Note: the PDK is modified. The flow below ran on IHP SG13G2 with a modified .lib file, in which the cells' delays, pin capacitances and power were randomly rescaled. The results are therefore not those of the original IHP SG13G2. The other PDK files (.lef, .gds, wire RC) are unchanged.

$ cat config.mk
export PLATFORM = ihp-sg13g2
export DESIGN_NAME = dqs_burst_sequencer
export DESIGN_NICKNAME = d
export VERILOG_FILES = /design/src/rtl/dqs_seq_pkg.sv /design/src/rtl/dqs_lane_out.sv /design/src/rtl/dqs_burst_sequencer.sv
export SDC_FILE = /design/constraint.sdc
export NUM_CORES = 1
export LEC_CHECK = 0
export BUFFER_PORTS_ARGS = -buffer_cell sg13g2_buf_4
export CAP_MARGIN = 20
export CORE_AREA = 18 18 98 101
export CTS_CLUSTER_SIZE = 8
export DETAILED_ROUTE_END_ITERATION = 6
export DIE_AREA = 0 0 116 119
export LIB_FILES = /design/modified/sg13g2_stdcell_typ_1p20V_25C.lib
export MAX_ROUTING_LAYER = Metal4
export PLACE_DENSITY = 0.85
export SYNTH_ARGS = -nofsm -noshare
export SYNTH_HDL_FRONTEND = slang
export SYNTH_SLANG_ARGS = --single-unit
$ cat constraint.sdc
create_clock -name i_clk -period 2.97 [get_ports i_clk]
set_clock_uncertainty 0.1 [all_clocks]
set_input_delay 0.1485 -clock i_clk [delete_from_list [all_inputs] [get_ports i_clk]]
set_output_delay 0.1485 -clock i_clk [all_outputs]
set_load 0.05 [all_outputs]
$ cat src/rtl/dqs_seq_pkg.sv
// dqs_seq_pkg: shared state encoding and widths for the DQS burst sequencer.
package dqs_seq_pkg;
  typedef enum logic [2:0] {
    IDLE      = 3'd0,
    PRE       = 3'd1,
    BURST     = 3'd2,
    POST      = 3'd3,
    WL_IDLE   = 3'd4,
    WL_STROBE = 3'd5
  } state_e;
  localparam int PRE_W       = 3;
  localparam int BURST_CNT_W = 16;
endpackage

$ cat src/rtl/dqs_lane_out.sv
// dqs_lane_out: per-lane registered DQS word and output enable, gated by the lane mask.
module dqs_lane_out #(
  parameter int SER_W = 8
) (
  input  logic             i_clk,
  input  logic             i_rst,
  input  logic [SER_W-1:0] word_i,
  input  logic             en_i,
  input  logic             mask_i,
  output logic [SER_W-1:0] word_o,
  output logic             oe_o
);
  logic [SER_W-1:0] word_q;
  logic             oe_q;
  always_ff @(posedge i_clk or posedge i_rst) begin
    if (i_rst) begin
      word_q <= '0;
      oe_q   <= 1'b0;
    end else begin
      word_q <= word_i & {SER_W{mask_i}};
      oe_q   <= mask_i & en_i;
    end
  end
  assign word_o = word_q;
  assign oe_o   = oe_q;
endmodule

$ cat src/rtl/dqs_burst_sequencer.sv
// dqs_burst_sequencer: DQS preamble/toggle/postamble sequencer with seamless bursts and write levelling.
// Define DQS_BURST_CNT_EN to add the o_burst_cnt completed-burst counter.
module dqs_burst_sequencer
  import dqs_seq_pkg::*;
#(
  parameter int SER_W     = 8,
  parameter int NUM_LANES = 2,
  parameter int LEN_W     = 6
) (
  input  logic                       i_clk,
  input  logic                       i_rst,
  input  logic                       i_wr_valid,
  output logic                       o_wr_ready,
  input  logic [LEN_W-1:0]           i_wr_len,
  input  logic [2:0]                 i_pre_cyc,
  input  logic [2:0]                 i_post_cyc,
  input  logic [SER_W-1:0]           i_preamble,
  input  logic [SER_W-1:0]           i_postamble,
  input  logic [SER_W-1:0]           i_toggle_pat,
  input  logic                       i_wl_en,
  input  logic                       i_wl_strobe_req,
  input  logic [SER_W-1:0]           i_wl_strobe,
  input  logic [NUM_LANES-1:0]       i_lane_mask,
  output logic [NUM_LANES*SER_W-1:0] o_tx_dqs_sdr,
  output logic [NUM_LANES-1:0]       o_dqs_oe,
  output logic                       o_busy,
  output logic [2:0]                 o_state
`ifdef DQS_BURST_CNT_EN
  ,
  output logic [BURST_CNT_W-1:0]     o_burst_cnt
`endif
);
  state_e           state_q, state_d;
  logic [LEN_W-1:0] len_cnt_q, len_cnt_d;
  logic [PRE_W-1:0] ph_cnt_q, ph_cnt_d;
  logic [PRE_W-1:0] post_q, post_d;
  logic [SER_W-1:0] word_sel;
  logic             oe_en, last_burst, accept;
  assign last_burst = (state_q == BURST) && (len_cnt_q == '0);
  assign o_wr_ready = !i_rst && (((state_q == IDLE) && !i_wl_en) || last_burst);
  assign accept     = i_wr_valid && o_wr_ready;
  assign o_busy     = state_q != IDLE;
  assign o_state    = state_q;
  always_ff @(posedge i_clk or posedge i_rst) begin
    if (i_rst) begin
      state_q   <= IDLE;
      len_cnt_q <= '0;
      ph_cnt_q  <= '0;
      post_q    <= '0;
    end else begin
      state_q   <= state_d;
      len_cnt_q <= len_cnt_d;
      ph_cnt_q  <= ph_cnt_d;
      post_q    <= post_d;
    end
  end
  always_comb begin
    state_d = state_q;
    case (state_q)
      IDLE:      state_d = i_wl_en ? WL_IDLE : accept ? ((i_pre_cyc != '0) ? PRE : BURST) : IDLE;
      PRE:       state_d = (ph_cnt_q == '0) ? BURST : PRE;
      BURST:     state_d = (!last_burst || accept) ? BURST : (post_q != '0) ? POST : IDLE;
      POST:      state_d = (ph_cnt_q == '0) ? IDLE : POST;
      WL_IDLE:   state_d = !i_wl_en ? IDLE : i_wl_strobe_req ? WL_STROBE : WL_IDLE;
      WL_STROBE: state_d = WL_IDLE;
      default:   state_d = IDLE;
    endcase
  end
  // len_cnt holds the latched length through PRE and counts down to 0 on the last BURST cycle
  always_comb begin
    post_d    = accept ? i_post_cyc : post_q;
    len_cnt_d = accept ? i_wr_len
              : ((state_q == BURST) && (len_cnt_q != '0)) ? len_cnt_q - 1'b1 : len_cnt_q;
    ph_cnt_d  = (accept && (state_q == IDLE)) ? ((i_pre_cyc != '0) ? i_pre_cyc - 1'b1 : '0)
              : ((state_q == BURST) && (state_d == POST)) ? post_q - 1'b1
              : (((state_q == PRE) || (state_q == POST)) && (ph_cnt_q != '0)) ? ph_cnt_q - 1'b1
              : ph_cnt_q;
  end
  always_comb begin
    word_sel = (state_d == PRE)       ? i_preamble
             : (state_d == BURST)     ? i_toggle_pat
             : (state_d == POST)      ? i_postamble
             : (state_d == WL_STROBE) ? i_wl_strobe : '0;
    oe_en    = state_d != IDLE;
  end
  for (genvar k = 0; k < NUM_LANES; k++) begin : g_lane
    dqs_lane_out #(.SER_W(SER_W)) u_lane (
      .i_clk  (i_clk),
      .i_rst  (i_rst),
      .word_i (word_sel),
      .en_i   (oe_en),
      .mask_i (i_lane_mask[k]),
      .word_o (o_tx_dqs_sdr[k*SER_W +: SER_W]),
      .oe_o   (o_dqs_oe[k])
    );
  end
`ifdef DQS_BURST_CNT_EN
  logic [BURST_CNT_W-1:0] burst_cnt_q;
  always_ff @(posedge i_clk or posedge i_rst) begin
    if (i_rst) burst_cnt_q <= '0;
    else if (last_burst) burst_cnt_q <= burst_cnt_q + 1'b1;
  end
  assign o_burst_cnt = burst_cnt_q;
`endif
endmodule
$ cat ihp-sg13g2_excerpts/config.mk
# Excerpt of ihp-sg13g2/config.mk
# A value set with ?= is a default, which the design's own settings replace.
export DONT_USE_CELLS += \
sg13g2_lgcp_1 \
sg13g2_sighold \
sg13g2_slgcp_1 \
sg13g2_dfrbp_2
export IO_PLACER_V ?= Metal2
export IO_PLACER_H ?= Metal3
export MIN_ROUTING_LAYER    ?= Metal2
export MAX_ROUTING_LAYER    ?= Metal5
$ cat ihp-sg13g2_excerpts/tech.lef
# Excerpt of ihp-sg13g2/lef/sg13g2_tech.lef
LAYER Metal1
  TYPE ROUTING ;
  DIRECTION HORIZONTAL ;
  PITCH 0.42 ;
  WIDTH 0.16 ;
END Metal1
LAYER Metal2
  TYPE ROUTING ;
  DIRECTION VERTICAL ;
  PITCH 0.48 ;
  WIDTH 0.20 ;
END Metal2
LAYER Metal3
  TYPE ROUTING ;
  DIRECTION HORIZONTAL ;
  PITCH 0.42 ;
  WIDTH 0.20 ;
END Metal3
LAYER Metal4
  TYPE ROUTING ;
  DIRECTION VERTICAL ;
  PITCH 0.48 ;
  WIDTH 0.20 ;
END Metal4
LAYER Metal5
  TYPE ROUTING ;
  DIRECTION HORIZONTAL ;
  PITCH 0.42 ;
  WIDTH 0.20 ;
END Metal5
# Excerpt of ihp-sg13g2/lef/sg13g2_stdcell.lef
SITE CoreSite
  CLASS CORE ;
  SIZE 0.48 BY 3.78 ;
END CoreSite
$ cat ihp-sg13g2_excerpts/setRC.tcl
# Excerpt of ihp-sg13g2/setRC.tcl
# Resistance in kohm and capacitance in pF, per um of wire. Final timing uses extracted values instead.
set_layer_rc -layer Metal2 -resistance 2.53519E-03 -capacitance 1.69121E-04
set_layer_rc -layer Metal3 -resistance 1.54329E-03 -capacitance 1.82832E-04
set_layer_rc -layer Metal4 -resistance 6.31424E-04 -capacitance 1.66454E-04
set_layer_rc -layer Metal5 -resistance 6.84051E-04 -capacitance 8.57431E-05
set_wire_rc -signal -resistance 2.07259E-03 -capacitance 1.73072E-04
set_wire_rc -clock -resistance 2.48603E-03 -capacitance 1.44812E-04
$ cat ihp-sg13g2_excerpts/modified/cells.lib
/* Modified .lib (not the original IHP SG13G2 values) */
/* An excerpt, not the whole library; the values are the modified ones that the flow read. It holds,
   for a selection of cell families, the type with the most total area after synthesis (run 1). Some
   cells of the worst setup path after synthesis (run 1) are included. Delay tables are given for
   some arcs of that path, cut to the rows and columns near its slews and loads. Of an arc's
   conditions, only those that set its delay on the path are kept. The other tables are samples, cut
   to their first index points. Everything else is left out. */
/* /design/modified/sg13g2_stdcell_typ_1p20V_25C.lib (modified) */
library (sg13g2_stdcell_typ_1p20V_25C) {
  delay_model : table_lookup;
  capacitive_load_unit (1,pf);
  leakage_power_unit : "1pW";
  time_unit : "1ns";
  voltage_unit : "1V";
  input_threshold_pct_fall : 50;
  input_threshold_pct_rise : 50;
  nom_voltage : 1.2;
  output_threshold_pct_fall : 50;
  output_threshold_pct_rise : 50;
  slew_lower_threshold_pct_fall : 20;
  slew_lower_threshold_pct_rise : 20;
  slew_upper_threshold_pct_fall : 80;
  slew_upper_threshold_pct_rise : 80;
  power_lut_template (POWER_7x7ds1) {
    variable_1 : input_transition_time;
    variable_2 : total_output_net_capacitance;
  }
  lu_table_template (TIMING_DELAY_7x7ds1) {
    variable_1 : input_net_transition;
    variable_2 : total_output_net_capacitance;
  }
  power_lut_template (passive_POWER_7x1ds1) {
    variable_1 : input_transition_time;
  }
  cell (sg13g2_a21o_1) {
    area : 12.7008;
    cell_leakage_power : 150.381;
    pin (X) {
      direction : "output";
      function : "((A1*A2)+B1)";
      timing () {
        related_pin : "A2";
        timing_sense : positive_unate;
        timing_type : combinational;
        when : "!B1";
        cell_rise (TIMING_DELAY_7x7ds1) {
          index_1 ("0.0966, 0.174, 0.3294, 0.6408");
          index_2 ("0.001, 0.0234");
          values ( \
            "0.127344, 0.204036", \
            "0.153545, 0.231419", \
            "0.193072, 0.273074", \
            "0.250641, 0.336199" \
          );
        }
      }
      internal_power () {
        related_pin : "B1";
        rise_power (POWER_7x7ds1) {
          index_1 ("0.0186, 0.0966, 0.174");
          index_2 ("0.001, 0.0234, 0.039");
          values ( \
            "0.00890474, 0.00949764, 0.00949969", \
            "0.00839747, 0.00890067, 0.00909172", \
            "0.00840756, 0.00874267, 0.00876479" \
          );
        }
      }
    }
    pin (A1) {
      direction : "input";
      capacitance : 0.00277193;
    }
    pin (A2) {
      direction : "input";
      capacitance : 0.00286349;
    }
    pin (B1) {
      direction : "input";
      capacitance : 0.00268426;
    }
  }
  cell (sg13g2_a21oi_2) {
    area : 14.5152;
    pin (Y) {
      direction : "output";
      function : "!((A1*A2)+B1)";
      timing () {
        related_pin : "A2";
        timing_sense : negative_unate;
        timing_type : combinational;
        cell_fall (TIMING_DELAY_7x7ds1) {
          index_1 ("0.0186, 0.0966, 0.174");
          index_2 ("0.001, 0.0468, 0.078");
          values ( \
            "0.0439831, 0.148959, 0.21823", \
            "0.0741965, 0.189337, 0.259158", \
            "0.0935675, 0.224186, 0.296896" \
          );
        }
      }
    }
    pin (A1) {
      direction : "input";
      capacitance : 0.0059293;
    }
    pin (A2) {
      direction : "input";
      capacitance : 0.00620189;
    }
    pin (B1) {
      direction : "input";
      capacitance : 0.00575291;
    }
  }
  cell (sg13g2_and2_1) {
    area : 9.072;
    cell_leakage_power : 145.867;
    pin (X) {
      direction : "output";
      function : "(A*B)";
      timing () {
        related_pin : "A";
        timing_sense : positive_unate;
        timing_type : combinational;
        cell_rise (TIMING_DELAY_7x7ds1) {
          index_1 ("0.0186, 0.0966, 0.174");
          index_2 ("0.001, 0.0234, 0.039");
          values ( \
            "0.079557, 0.162098, 0.214542", \
            "0.118185, 0.201894, 0.254246", \
            "0.143533, 0.228234, 0.280858" \
          );
        }
      }
    }
    pin (A) {
      direction : "input";
      capacitance : 0.00223745;
    }
    pin (B) {
      direction : "input";
      capacitance : 0.00223179;
    }
  }
  cell (sg13g2_buf_1) {
    area : 7.2576;
    cell_leakage_power : 133.484;
    pin (X) {
      direction : "output";
      function : "A";
      timing () {
        related_pin : "A";
        timing_sense : positive_unate;
        timing_type : combinational;
        cell_rise (TIMING_DELAY_7x7ds1) {
          index_1 ("0.0186, 0.0966");
          index_2 ("0.001, 0.0234");
          values ( \
            "0.054174, 0.125693", \
            "0.090442, 0.162659" \
          );
        }
      }
    }
    pin (A) {
      direction : "input";
      capacitance : 0.00203705;
    }
  }
  cell (sg13g2_dfrbpq_1) {
    area : 48.9888;
    cell_leakage_power : 469.675;
    pin (Q) {
      direction : "output";
      function : "IQ";
      timing () {
        related_pin : "CLK";
        timing_sense : non_unate;
        timing_type : rising_edge;
        cell_rise (TIMING_DELAY_7x7ds1) {
          index_1 ("0.0186, 0.0966, 0.174");
          index_2 ("0.001, 0.0234, 0.039");
          values ( \
            "0.137555, 0.194969, 0.233087", \
            "0.170617, 0.228538, 0.266758", \
            "0.193206, 0.25102, 0.28923" \
          );
        }
      }
    }
    pin (CLK) {
      direction : "input";
      capacitance : 0.00216035;
      internal_power () {
        rise_power (passive_POWER_7x1ds1) {
          index_1 ("0.0186, 0.0966, 0.174");
          values ( \
            "0.0164597, 0.0158841, 0.0159235" \
          );
        }
      }
    }
    pin (D) {
      direction : "input";
      capacitance : 0.0011073;
    }
    pin (RESET_B) {
      direction : "input";
      capacitance : 0.00396759;
    }
    ff (IQ,IQN) {
      clear : "RESET_B'";
      clocked_on : "CLK";
      next_state : "D";
    }
  }
  cell (sg13g2_inv_1) {
    area : 5.4432;
    cell_leakage_power : 71.8236;
    pin (Y) {
      direction : "output";
      function : "!(A)";
      timing () {
        related_pin : "A";
        timing_sense : negative_unate;
        timing_type : combinational;
        cell_rise (TIMING_DELAY_7x7ds1) {
          index_1 ("0.0186, 0.0966");
          index_2 ("0.108, 0.18");
          values ( \
            "0.392253, 0.637353", \
            "0.447041, 0.693164" \
          );
        }
      }
    }
    pin (A) {
      direction : "input";
      capacitance : 0.00240866;
    }
  }
  cell (sg13g2_mux2_1) {
    area : 18.144;
    cell_leakage_power : 238.949;
    pin (X) {
      direction : "output";
      function : "(!S*A0)+(S*A1)";
      timing () {
        related_pin : "A0";
        timing_sense : positive_unate;
        timing_type : combinational;
        cell_rise (TIMING_DELAY_7x7ds1) {
          index_1 ("0.0186, 0.0966");
          index_2 ("0.001, 0.0234");
          values ( \
            "0.115088, 0.217964", \
            "0.166823, 0.270183" \
          );
        }
      }
    }
    pin (A0) {
      direction : "input";
      capacitance : 0.00297519;
    }
    pin (A1) {
      direction : "input";
      capacitance : 0.00308653;
    }
    pin (S) {
      direction : "input";
      capacitance : 0.00540383;
    }
  }
  cell (sg13g2_nand2_1) {
    area : 7.2576;
    pin (Y) {
      direction : "output";
      function : "!(A*B)";
      timing () {
        related_pin : "A";
        timing_sense : negative_unate;
        timing_type : combinational;
        cell_fall (TIMING_DELAY_7x7ds1) {
          index_1 ("0.3294, 0.6408, 1.263");
          index_2 ("0.001, 0.0234, 0.039");
          values ( \
            "0.0866674, 0.267441, 0.351616", \
            "0.112568, 0.353314, 0.460715", \
            "0.148641, 0.476687, 0.618175" \
          );
        }
      }
    }
    pin (A) {
      direction : "input";
      capacitance : 0.00253962;
    }
    pin (B) {
      direction : "input";
      capacitance : 0.00262075;
    }
  }
  cell (sg13g2_nand3_1) {
    area : 9.072;
    cell_leakage_power : 70.6197;
    pin (Y) {
      direction : "output";
      function : "!(A*B*C)";
      timing () {
        related_pin : "B";
        timing_sense : negative_unate;
        timing_type : combinational;
        cell_rise (TIMING_DELAY_7x7ds1) {
          index_1 ("0.0966, 0.174, 0.3294, 0.6408");
          index_2 ("0.001, 0.0234");
          values ( \
            "0.0593289, 0.14188", \
            "0.0750155, 0.178261", \
            "0.0955796, 0.235379", \
            "0.120926, 0.318545" \
          );
        }
      }
    }
    pin (A) {
      direction : "input";
      capacitance : 0.0025342;
    }
    pin (B) {
      direction : "input";
      capacitance : 0.00264835;
    }
    pin (C) {
      direction : "input";
      capacitance : 0.00262167;
    }
  }
  cell (sg13g2_nor2_1) {
    area : 7.2576;
    cell_leakage_power : 50.5833;
    pin (Y) {
      direction : "output";
      function : "!(A+B)";
      internal_power () {
        related_pin : "B";
        rise_power (POWER_7x7ds1) {
          index_1 ("0.0186, 0.0966, 0.174");
          index_2 ("0.001, 0.0234, 0.039");
          values ( \
            "0.00334937, 0.00397583, 0.00397959", \
            "0.00322429, 0.00359603, 0.00364929", \
            "0.00345534, 0.00356287, 0.00359142" \
          );
        }
      }
    }
    pin (A) {
      direction : "input";
      capacitance : 0.00331434;
    }
    pin (B) {
      direction : "input";
      capacitance : 0.00318178;
    }
  }
  cell (sg13g2_nor3_2) {
    area : 16.3296;
    pin (Y) {
      direction : "output";
      function : "!(A+B+C)";
      timing () {
        related_pin : "B";
        timing_sense : negative_unate;
        timing_type : combinational;
        cell_rise (TIMING_DELAY_7x7ds1) {
          index_1 ("0.0186, 0.0966, 0.174");
          index_2 ("0.001, 0.0468, 0.078");
          values ( \
            "0.0886356, 0.369071, 0.557104", \
            "0.122264, 0.408929, 0.597704", \
            "0.142213, 0.444805, 0.63394" \
          );
        }
      }
    }
    pin (A) {
      direction : "input";
      capacitance : 0.00627806;
    }
    pin (B) {
      direction : "input";
      capacitance : 0.00626946;
    }
    pin (C) {
      direction : "input";
      capacitance : 0.00607332;
    }
  }
  cell (sg13g2_o21ai_1) {
    area : 9.072;
    cell_leakage_power : 94.98;
    pin (Y) {
      direction : "output";
      function : "!((A1+A2)*B1)";
      timing () {
        related_pin : "A1";
        timing_sense : negative_unate;
        timing_type : combinational;
        cell_rise (TIMING_DELAY_7x7ds1) {
          index_1 ("0.0186, 0.0966");
          index_2 ("0.001, 0.0234, 0.039");
          values ( \
            "0.098257, 0.328732, 0.486546", \
            "0.140162, 0.376367, 0.534598" \
          );
        }
      }
    }
    pin (A1) {
      direction : "input";
      capacitance : 0.00343898;
    }
    pin (A2) {
      direction : "input";
      capacitance : 0.00340741;
    }
    pin (B1) {
      direction : "input";
      capacitance : 0.00327382;
    }
  }
  cell (sg13g2_or3_1) {
    area : 12.7008;
    cell_leakage_power : 146.308;
    pin (X) {
      direction : "output";
      function : "(A+B+C)";
      timing () {
        related_pin : "A";
        timing_sense : positive_unate;
        timing_type : combinational;
        cell_rise (TIMING_DELAY_7x7ds1) {
          index_1 ("0.0186, 0.0966, 0.174");
          index_2 ("0.001, 0.0234");
          values ( \
            "0.0555185, 0.113689", \
            "0.0906801, 0.14919", \
            "0.114586, 0.174035" \
          );
        }
      }
    }
    pin (A) {
      direction : "input";
      capacitance : 0.00194567;
    }
    pin (B) {
      direction : "input";
      capacitance : 0.00189572;
    }
    pin (C) {
      direction : "input";
      capacitance : 0.00180231;
    }
  }
  cell (sg13g2_xnor2_1) {
    area : 14.5152;
    cell_leakage_power : 148.023;
    pin (Y) {
      direction : "output";
      function : "!(A^B)";
      timing () {
        related_pin : "A";
        timing_sense : non_unate;
        timing_type : combinational;
        cell_rise (TIMING_DELAY_7x7ds1) {
          index_1 ("0.0186, 0.0966, 0.174");
          index_2 ("0.001, 0.0234, 0.039");
          values ( \
            "0.0484125, 0.165909, 0.245949", \
            "0.0729246, 0.194539, 0.274902", \
            "0.088152, 0.219267, 0.300324" \
          );
        }
      }
    }
    pin (A) {
      direction : "input";
      capacitance : 0.00539692;
    }
    pin (B) {
      direction : "input";
      capacitance : 0.00488478;
    }
  }
}
The following results are with the modified .lib, not the original.
## Use of the excerpt's cells after synthesis (run 1)

Cells by type:

| library cell | number | area of all instances (um^2) |
|---|---|---|
| dfrbpq_1 | 33 | 1616.6 |
| nor2_1 | 35 | 254.0 |
| a21o_1 | 17 | 215.9 |
| o21ai_1 | 17 | 154.2 |
| nand3_1 | 16 | 145.2 |
| nand2_1 | 17 | 123.4 |
| inv_1 | 11 | 59.9 |
| mux2_1 | 3 | 54.4 |
| buf_1 | 7 | 50.8 |
| xnor2_1 | 3 | 43.5 |
| nor3_2 | 2 | 32.7 |
| a21oi_2 | 2 | 29.0 |
| and2_1 | 3 | 27.2 |
| or3_1 | 2 | 25.4 |
| other types (18) | 48 | 562.3 |
| total | 216 | 3394.6 |

## Slew, load and delay along the worst setup path after synthesis (run 1)

Ideal clock, no wire load.

| start of the path | value |
|---|---|
| kind | input -> register |
| input arrival | 0.1485 ns |

Arcs:

| library cell | arc | edges | input transition (ns) | load (pF) | arc delay (ns) |
|---|---|---|---|---|---|
| inv_1 | A to Y | fall to rise | 0.0000 | 0.1338 | 0.4668 |
| nand2_1 | A to Y | rise to fall | 0.6689 | 0.0115 | 0.2290 |
| nand3_1 | B to Y | fall to rise | 0.1857 | 0.0063 | 0.1016 |
| a21oi_2 | A2 to Y | rise to fall | 0.0765 | 0.0149 | 0.1006 |
| nor3_2 | B to Y | fall to rise | 0.0878 | 0.0233 | 0.2575 |
| a21o_1 | A2 to X | rise to rise | 0.2530 | 0.0011 | 0.1740 |

| at the end point | value |
|---|---|
| data arrival time | 1.4780 ns |
| required time | 2.7659 ns |
| setup slack | 1.2879 ns |

The following results are with the modified .lib, not the original.
==> metrics.csv, run 1 <==
metric,value,unit
Slew HR,0.7434,
worst slew pin tran,643.4,ps
reg2reg start,len_cnt_q[3],
IO Pins,74,
initial antenna violation count,0,
fin crit period,2355,ps
row count,21,
drt via density,5.991,
setup TNS,0,ps
final number of hold-violating endpoints,0,
end of the critical path,g_lane[1].u_lane.word_o[3],
worst-path maximum fanout,8,
fin crit share,0.7929,
fmax,424.6,MHz
Total GRT Usage,0.1149,
Critical Path Start,len_cnt_q[3],
GP Congestion,0.6277,
post-synthesis sequential area ratio,0.4762,
worst r2r dst,g_lane[1].u_lane.word_o[3],
share of cells above drive strength 1,0.3050,
Syn Nets,267,
CTS Sinks,33,
FF-to-FF path depth,6,
syn avg cell area,15.72,µm²
Avg WL per Cell,25.41,µm
TritonRoute pass-1 iters,4,
H-tree depth,3,
"commonest non-fill, non-tap cells in the layout","82 x buf_4, 35 x nor2_1, 33 x dfrbpq_1",
Die ar.,13800,µm²
final setup margin,615.0,ps
status,completed,
CP Data Required Time,3010,ps
Nets,364,
Vias,1905,
clk buf depth,2,
Seq. cell area,1617,µm²
CTS Root Cell,buf_4,
CTS tree,built,
Hold Path Class,input pin to flop,
CP Launch Type,flop,
max cap viols,0,
"most common cell after layout, fill and taps aside",buf_4,
"Arr. time, crit path",2390,ps
placed cell areas,4458,µm²
Final Setup Violations,0,
Final Non-Filler Cells,318,
Peak VDD IR,7.353,mV
Skew-Pair Late Insertion Delay,240,ps
Synth Warn #,1,
Leak Pwr,137.5,nW
vias in the first global route,1893,
global route overflow,0,
flop-to-flop setup slack,610,ps
Placed Instances,292,
PwrDens,504.8,nW/µm²
worst slack at placement,680.7,ps
area occupied by multi-input gates,1635,µm²
crit path kind,flop to flop,
# fillers,288,
RSZ-0062 raised after global routing,false,
hpwl dp,6330,µm
design area,4815,µm²
Starting Density,0.5367,
Yosys reg bits,33,
Clock transition at path regs,50,ps
n_diodes,0,
Slew Limit Fails,0,
Inserted Clock Buffers,9,
CP Capture Type,flop,
Routed Antenna Nets,0,
DRC,0,
DRT iter0 DRCs,80,
Synth cell types,32,
Core Region,6325,µm²
IO Port Bufs,73,
max-fanout violation count,0,
Mapped Cells,216,
die height,119,µm
largest net degree at the start of global routing,9,
n_taps,0,
Routed WL,8081,µm
P&R area growth vs syn,41.85,%
first-pass GRT wire length,12390,µm
Die Width,116,µm
Mapped Area,3395,µm²
==> repair_timing <==
item,4_1_cts,5_1_grt
resized for setup,0,0
hold buffers,7,3
setup buffers,0,0
endpoints found under the setup margin,0,0
endpoints found under the hold margin,12,5
==> synthesized netlist by cell type <==
library cell   n  area (µm²)
nor4_1         1       10.89
nor2b_1        2       18.14
nor4_2         1       21.77
a21o_1        17       215.9
and4_1         1       14.52
o21ai_1       17       154.2
buf_2          1       9.072
inv_1         11       59.88
and2_1         3       27.22
nand2_1       17       123.4
mux2_1         3       54.43
nand3b_1       1       12.70
xnor2_1        3       43.55
xor2_1         2       29.03
nand2b_1       2       18.14
a21oi_1        9       81.65
nand2_2        2       21.77
nor3_1         5       45.36
nand4_1        1       10.89
nor2_1        35       254.0
and3_1         2       25.40
a221oi_1      10       145.2
or2_1          2       18.14
nor2b_2        1       12.70
a21oi_2        2       29.03
nor3_2         2       32.66
nand3_1       16       145.2
dfrbpq_1      33        1617
buf_1          7       50.80
buf_8          1       23.59
or3_1          2       25.40
a22oi_1        4       43.39
==> power by group <==
group	internal, mW	total, mW	switching (mW)
clock	0.248	0.347	0.0985
sequential	1.23	1.30	0.0777
combinational	0.405	0.781	0.376
==> routing by layer <==
layer,wire (µm),GRT usage,share of wire,vias to the layer above
Metal1,-,-,-,988
Metal5,0,-,0,-
Metal2,4477,0.2273,0.55,871
Metal3,3307,0.1166,0.41,46
Metal4,295,0,0.037,0
==> layout make-up <==
cell class,count,area share
Clock buffer,16,0.04032
Inverter,11,0.01243
Multi-Input combinational cell,163,0.3395
Sequential cell,33,0.3357
Timing Repair Buffer,95,0.2720
==> state kept, by name, summed over array words and instances (netlist names) <==
register,count
g_lane.u_lane.word_o,16
len_cnt_q,6
o_state,3
ph_cnt_q,3
post_q,3
g_lane.u_lane.oe_o,2
==> worst max-delay path, cell delays in order, from the launching register on <==
cell and delay [ps]:
dfrbpq_1 190, nor4_1 340, nand4_1 390, o21ai_1 680
a221oi_1 280, nor2_1 160, a21o_1 110
==> worst min path at each step <==
stage	slack [ps]	endpoint	start	cells past startpoint
after CTS	3	g_lane[0].u_lane.word_o[0]	i_toggle_pat[0]	2
after floorplan	160	len_cnt_q[5]	len_cnt_q[5]	2
after global routing	10	len_cnt_q[4]	i_wr_len[4]	3
after detailed placement	190	len_cnt_q[5]	len_cnt_q[5]	2
final	10	len_cnt_q[2]	i_wr_len[2]	3
after global placement	180	len_cnt_q[5]	len_cnt_q[5]	2
==> metrics by stage <==
step / hold slack [ps] / utilization / total power, mW
floorplan: 160.2 / - / 1.789
global placement: 176.7 / 0.7048 / 2.066
detailed placement: 187.4 / 0.7048 / 2.080
CTS: 2.588 / 0.7536 / 2.430
global route: 9.906 / 0.7613 / 2.519
finish: 12.25 / 0.7613 / 2.431
==> cells by family after synthesis <==
group | synth area share
compound gates | 0.1972
xor+xnor | 0.02138
buf+inv | 0.04223
flops | 0.4762
mux | 0.01603
simple gates | 0.2469
Power figures use the tool's default switching activity.
==> run 2: changes to the inputs <==
--- a/config.mk
+++ b/config.mk
@@ -7,13 +7,13 @@
 export LEC_CHECK = 0
 export BUFFER_PORTS_ARGS = -buffer_cell sg13g2_buf_4
 export CAP_MARGIN = 20
-export CORE_AREA = 18 18 98 101
+export CORE_AREA = 18 18 101 104
 export CTS_CLUSTER_SIZE = 8
 export DETAILED_ROUTE_END_ITERATION = 6
-export DIE_AREA = 0 0 116 119
+export DIE_AREA = 0 0 119 122
 export LIB_FILES = /design/modified/sg13g2_stdcell_typ_1p20V_25C.lib
 export MAX_ROUTING_LAYER = Metal4
-export PLACE_DENSITY = 0.85
+export PLACE_DENSITY = 0.8
 export SYNTH_ARGS = -nofsm -noshare
 export SYNTH_HDL_FRONTEND = slang
 export SYNTH_SLANG_ARGS = --single-unit
==> constraint.sdc (replaced) <==
create_clock -name i_clk -period 2.2 [get_ports i_clk]
set_clock_uncertainty 0.1 [all_clocks]
set_input_delay 0.11 -clock i_clk [delete_from_list [all_inputs] [get_ports i_clk]]
set_output_delay 0.11 -clock i_clk [all_outputs]
set_load 0.05 [all_outputs]
The following results are with the modified .lib, not the original.
==> metrics.csv, run 2 (synthesis results as in run 1) <==
metric,value,unit,change
status,completed,,unchanged
vias in the first global route,1872,,"was 1,893"
Slew HR,0.7822,,was 0.7434
IO Port Bufs,73,,unchanged
PwrDens,662.1,nW/µm²,was 504.8 nW/µm²
worst slack at placement,390.5,ps,was 680.7 ps
fin crit period,1904,ps,
CTS tree,built,,unchanged
PostCTS Resize Cnt,0,,unchanged
CP Data Required Time,2230,ps,was 3010 ps
CP Launch Type,input pin,,was flop
switch share,0.2241,,was 0.2272
Vias,1875,,"was 1,905"
final setup margin,296.5,ps,was 615.0 ps
"Arr. time, crit path",1930,ps,was 2390 ps
worst slew pin tran,546.1,ps,was 643.4 ps
Largest register FFs,16,,unchanged
Inserted Clock Buffers,9,,unchanged
final number of hold-violating endpoints,0,,unchanged
CTS Sinks,33,,unchanged
crit path kind,input pin to flop,,was flop to flop
WL Metal3,3028,µm,was 3307 µm
largest net degree at the start of global routing,9,,unchanged
initial antenna violation count,0,,unchanged
Avg WL per Cell,24.14,µm,was 25.41 µm
Slew Limit Fails,0,,unchanged
Gate power share,0.324,,was 0.321
Die Width,119,µm,was 116 µm
Core Region,6866,µm²,was 6325 µm²
Total GRT Usage,0.1085,,was 0.1149
Metal2 Routed Length,4592,µm,was 4477 µm
row count,22,,was 21
Final Non-Filler Cells,328,,was 318
Finished Core Util,0.7225,,was 0.7613
CP cell instances,dlygate4sd3_1 -> buf_4 -> nor4_2 -> nand2_2 -> o21ai_1 -> a21oi_2 -> nor3_2 -> a21o_1,,was nor4_1 -> nand4_1 -> o21ai_1 -> a221oi_1 -> nor2_1 -> a21o_1
# fillers,328,,was 288
Starting Density,0.4945,,was 0.5367
fmax,525.3,MHz,
hpwl dp,6196,µm,was 6330 µm
n_diodes,0,,unchanged
Routed Antenna Nets,0,,unchanged
GP Congestion,0.6475,,was 0.6277
drt via density,5.716,,was 5.991
CP Capture Type,flop,,unchanged
TritonRoute pass-1 iters,4,,unchanged
postcts setup bufs,0,,unchanged
"commonest non-fill, non-tap cells in the layout","82 x buf_4, 35 x nor2_1, 33 x dfrbpq_1",,unchanged
Hold Path Class,input pin to flop,,unchanged
Hold Buf Count CTS,17,,was 7
RSZ-0062 raised after global routing,false,,unchanged
setup TNS,0,ps,unchanged
die height,122,µm,was 119 µm
P_sw,0.7361,mW,was 0.5524 mW
Nets,374,,was 364
DRT iter0 DRCs,104,,was 80
IO Pins,74,,unchanged
worst-path maximum fanout,8,,unchanged
max-fanout violation count,0,,unchanged
Peak VDD IR,6.294,mV,was 7.353 mV
fin crit share,0.8652,,
CTS Root Cell,buf_4,,unchanged
Clock transition at path regs,40,ps,was 50 ps
sequential share of power,0.535,,was 0.536
Die ar.,14520,µm²,"was 13,800 µm²"
max cap viols,0,,unchanged
CP max stage delay,410,ps,was 680 ps
n_taps,0,,unchanged
P&R area growth vs syn,46.13,%,was 41.85%
Skew-Pair Late Insertion Delay,240,ps,about the same
clk buf depth,2,,unchanged
cell internal pwr,2.548,mW,was 1.878 mW
Routed Metal4 length,297,µm,was 295 µm
share of cells above drive strength 1,0.2957,,was 0.3050
"most common cell after layout, fill and taps aside",buf_4,,unchanged
Placed Instances,294,,was 292
Leak Pwr,164.3,nW,was 137.5 nW
family with the most delay on the worst path,simple AND/OR/NAND/NOR gates,,was compound AO/OA/AOI/OAI gates
DRC,0,,unchanged
H-tree depth,3,,unchanged
first-pass GRT wire length,12140,µm,"was 12,390 µm"
Final Setup Violations,0,,unchanged
clock share of power,0.141,,was 0.143
Routed WL,7918,µm,was 8081 µm
slowest CP cell,nor3_2,,was o21ai_1
Critical path buffers and inverters,2,,was 0
global route overflow,0,,unchanged
==> run 2: changes by cell type in the layout (fill, tap and decap cells not counted) <==
| cell | previous run | this run |
|---|---|---|
| buf_1 | 12 | 14 |
| dlygate4sd3_1 | 10 | 18 |
==> run 2: worst reg2reg max path: cells and delay by family, from the launching register on <==
family           cells  stage delay, ps
AO/OA/AOI/OAI        3             540
AND/OR/NAND/NOR      3             880
flip-flops           1             220
==> run 2: path summary, 6_finish.rpt <==
check	start	end	slack (ps)	cells past startpoint
worst min register to register	len_cnt_q[5]	len_cnt_q[5]	190	2
worst min-delay path	i_post_cyc[1]	post_q[1]	20	2
worst max register to register	o_state[1]	g_lane[0].u_lane.word_o[7]	360	6
max in group asynchronous	i_rst	g_lane[1].u_lane.word_o[7]	1260	5
min in group asynchronous	i_rst	g_lane[1].u_lane.word_o[3]	140	2
worst max-delay path	i_wl_en	g_lane[0].u_lane.word_o[7]	300	8
==> run 2: area by class of cell <==
| class | instances | area [µm²] | share of cell area |
|---|---|---|---|
| Clock buffer | 16 | 194.1 | 0.03914 |
| Inverter | 11 | 59.88 | 0.01207 |
| Multi-Input combinational cell | 163 | 1635 | 0.3296 |
| Sequential cell | 33 | 1617 | 0.3259 |
| Timing Repair Buffer | 105 | 1455 | 0.2933 |
==> run 2: layer usage <==
metal   track usage  up-vias  part of all wire
Metal1            -     1007                 -
Metal2       0.2195      809              0.58
Metal3       0.1058       59              0.38
Metal4     0.001359        0             0.038
Metal5            -        -                 0
==> run 2: metrics by stage <==
step	hold slack, ps	total power, mW	area [µm²]
CTS	8.701	3.296	4944
finish	22.18	3.284	4961
detailed placement	182.2	2.803	4473
floorplan	121.9	2.415	3395
global placement	173.2	2.793	4473
global route	0.3860	3.409	4961
==> run 2: power groups by stage <==
stage | combinational (mW) | clock (mW) | sequential [mW]
final | 1.06 | 0.463 | 1.76
after global routing | 1.14 | 0.499 | 1.77
after CTS | 1.06 | 0.475 | 1.76
after detailed placement | 1.03 | 0 | 1.77
after global placement | 1.03 | 0 | 1.77
after floorplan | 0.516 | 0 | 1.90
==> run 3: changes to the inputs <==
--- a/config.mk
+++ b/config.mk
@@ -5,15 +5,16 @@
 export SDC_FILE = /design/constraint.sdc
 export NUM_CORES = 1
 export LEC_CHECK = 0
+export ABC_AREA = 1
 export BUFFER_PORTS_ARGS = -buffer_cell sg13g2_buf_4
 export CAP_MARGIN = 20
-export CORE_AREA = 18 18 101 104
+export CORE_AREA = 18 18 100 103
 export CTS_CLUSTER_SIZE = 8
 export DETAILED_ROUTE_END_ITERATION = 6
-export DIE_AREA = 0 0 119 122
+export DIE_AREA = 0 0 118 121
 export LIB_FILES = /design/modified/sg13g2_stdcell_typ_1p20V_25C.lib
 export MAX_ROUTING_LAYER = Metal4
-export PLACE_DENSITY = 0.8
+export PLACE_DENSITY = 0.79
 export SYNTH_ARGS = -nofsm -noshare
 export SYNTH_HDL_FRONTEND = slang
 export SYNTH_SLANG_ARGS = --single-unit
The following results are with the modified .lib, not the original.
==> metrics.csv, run 3 <==
metric,value,unit,change
DRT iter0 DRCs,91,,was 104
PwrDens,620.0,nW/µm²,was 662.1 nW/µm²
fmax,476.3,MHz,was 525.3 MHz
Synth cell types,21,,was 32
Skew-Pair Late Insertion Delay,240,ps,about the same
IO Pins,74,,unchanged
Routed Antenna Nets,0,,unchanged
die height,121,µm,was 122 µm
ys flop type,dfrbpq_1,,unchanged
Yosys reg bits,33,,unchanged
hpwl dp,6182,µm,was 6196 µm
Slew HR,0.8909,,was 0.7822
Vias,1826,,"was 1,875"
clk buf depth,2,,unchanged
max-fanout violation count,0,,unchanged
final number of hold-violating endpoints,0,,unchanged
synth top area cells,"dfrbpq_1 50%, nand2_1 9.2%, a21oi_1 8.1%",,"was dfrbpq_1 48%, nor2_1 7.5%, a21o_1 6.4%"
crit path kind,flop to flop,,was input pin to flop
"Arr. time, crit path",2130,ps,was 1930 ps
status,completed,,unchanged
Inserted Clock Buffers,9,,unchanged
Clock transition at path regs,50,ps,was 40 ps
Nets,395,,was 374
Peak VDD IR,6.758,mV,was 6.294 mV
Synth top area share,0.4989,,was 0.4762
vias in the first global route,1905,,"was 1,872"
Starting Density,0.4775,,was 0.4945
Mapped Area,3241,µm²,was 3395 µm²
row count,22,,unchanged
largest area contributor in the netlist,dfrbpq_1,,unchanged
TritonRoute pass-1 iters,4,,unchanged
Core Region,6786,µm²,was 6866 µm²
CTS tree,built,,unchanged
total power,3.043,mW,was 3.284 mW
worst slew pin tran,273.5,ps,was 546.1 ps
worst-path maximum fanout,8,,unchanged
P&R area growth vs syn,51.46,%,was 46.13%
setup TNS,0,ps,unchanged
Routed WL,7738,µm,was 7918 µm
initial antenna violation count,0,,unchanged
GP Congestion,0.5935,,was 0.6475
Largest register FFs,16,,unchanged
n_taps,0,,unchanged
CP Data Required Time,2230,ps,about the same
Die ar.,14280,µm²,"was 14,520 µm²"
Synth Warn #,1,,unchanged
Die Width,118,µm,was 119 µm
fin crit share,0.9544,,was 0.8652
syn avg cell area,14.28,µm²,was 15.72 µm²
flop-to-flop setup slack,100,ps,was 360 ps
first-pass GRT wire length,12200,µm,"was 12,140 µm"
Leak Pwr,166.8,nW,was 164.3 nW
Synth top cells by count,"41 x nand2_1, 37 x inv_1, 33 x dfrbpq_1, 29 x a21oi_1, 20 x o21ai_1",,"was 35 x nor2_1, 33 x dfrbpq_1, 17 x a21o_1, 17 x nand2_1, 17 x o21ai_1"
CP Capture Type,flop,,unchanged
global route overflow,0,,unchanged
Mapped Cells,227,,was 216
max cap viols,0,,unchanged
share of cells above drive strength 1,0.3009,,was 0.2957
"count leader, synth",nand2_1,,was nor2_1
DRC,0,,unchanged
H-tree depth,3,,unchanged
Syn Nets,278,,was 267
placed cell areas,4364,µm²,was 4473 µm²
IO Port Bufs,73,,unchanged
CTS Sinks,33,,unchanged
"most common cell after layout, fill and taps aside",buf_4,,unchanged
CTS Root Cell,buf_4,,unchanged
Total GRT Usage,0.1116,,was 0.1085
"commonest non-fill, non-tap cells in the layout","82 x buf_4, 41 x nand2_1, 37 x inv_1",,"was 82 x buf_4, 35 x nor2_1, 33 x dfrbpq_1"
post-synthesis sequential area ratio,0.4989,,was 0.4762
drt via density,5.232,,was 5.716
n_diodes,0,,unchanged
Final Setup Violations,0,,unchanged
CP Launch Type,flop,,was input pin
fin crit period,2100,ps,was 1904 ps
Avg WL per Cell,22.17,µm,was 24.14 µm
largest net degree at the start of global routing,9,,unchanged
Hold Path Class,input pin to flop,,unchanged
Slew Limit Fails,0,,unchanged
design area,4908,µm²,was 4961 µm²
## run 3: cells by family after synthesis
family	Yosys count	synth area share
flip-flops	33	0.4989
AO/OA/AOI/OAI	53	0.1540
buffers and inverters	47	0.08511
AND/OR/NAND/NOR	87	0.2307
XOR/XNOR	7	0.03135
## run 3: layout make-up
| type | count | area [µm²] |
|---|---|---|
| clock buffers | 16 | 194.1 |
| fillers | 323 | 1878 |
| inverters | 42 | 237.7 |
| multi-input cells | 147 | 1348 |
| flip-flops and latches | 33 | 1617 |
| repair buffers | 111 | 1511 |
## run 3: through the flow
step                      worst slack, ps  hold WS [ps]  cells  utilization
after global routing               -11.15         3.673    349       0.7233
after detailed placement            435.6         176.4    309       0.6430
final                               100.3         28.94    349       0.7233
after CTS                           27.72         17.43    344       0.7174
after global placement              515.2         172.7    309       0.6430
after floorplan                     331.3         122.5    227            -
## run 3: path summary, 6_finish.rpt
| kind | startpoint | to | cells past startpoint |
|---|---|---|---|
| max | len_cnt_q[0] | g_lane[0].u_lane.word_o[2] | 12 |
| min | i_preamble[6] | g_lane[1].u_lane.word_o[6] | 3 |
| max reg2reg | len_cnt_q[0] | g_lane[0].u_lane.word_o[2] | 12 |
| min reg2reg | len_cnt_q[3] | len_cnt_q[3] | 2 |
| max in group asynchronous | i_rst | g_lane[1].u_lane.word_o[7] | 5 |
| min in group asynchronous | i_rst | len_cnt_q[1] | 3 |
## run 3: report_power, final
group / internal (mW) / switching, mW
Clock: 0.335 / 0.136
Sequential: 1.59 / 0.0656
Combinational: 0.485 / 0.433
## run 3: critical path, stage by stage (launching register included)
cell	delay [ps]
dfrbpq_1	190
nor2_2	110
nand3_1	100
inv_2	70
nand3_1	160
nand2_2	70
nand3_1	180
inv_2	80
nand3_1	140
nand2_2	140
a21oi_1	130
a21oi_1	90
dlygate4sd3_1	410
## run 3: repair_timing
item | in CTS | in global routing
hold buffers | 19 | 0
endpoints found under the setup margin | 0 | 2
setup buffers | 0 | 5
resized for setup | 0 | 2
hold endpoints to repair | 24 | 0
## run 3: routing by layer
metal	track usage	vias to the layer above	wire length, µm
Metal3	0.1032	45	2822
Metal4	0.005189	0	368
Metal1	-	1005	-
Metal2	0.2297	776	4548
Metal5	-	-	0
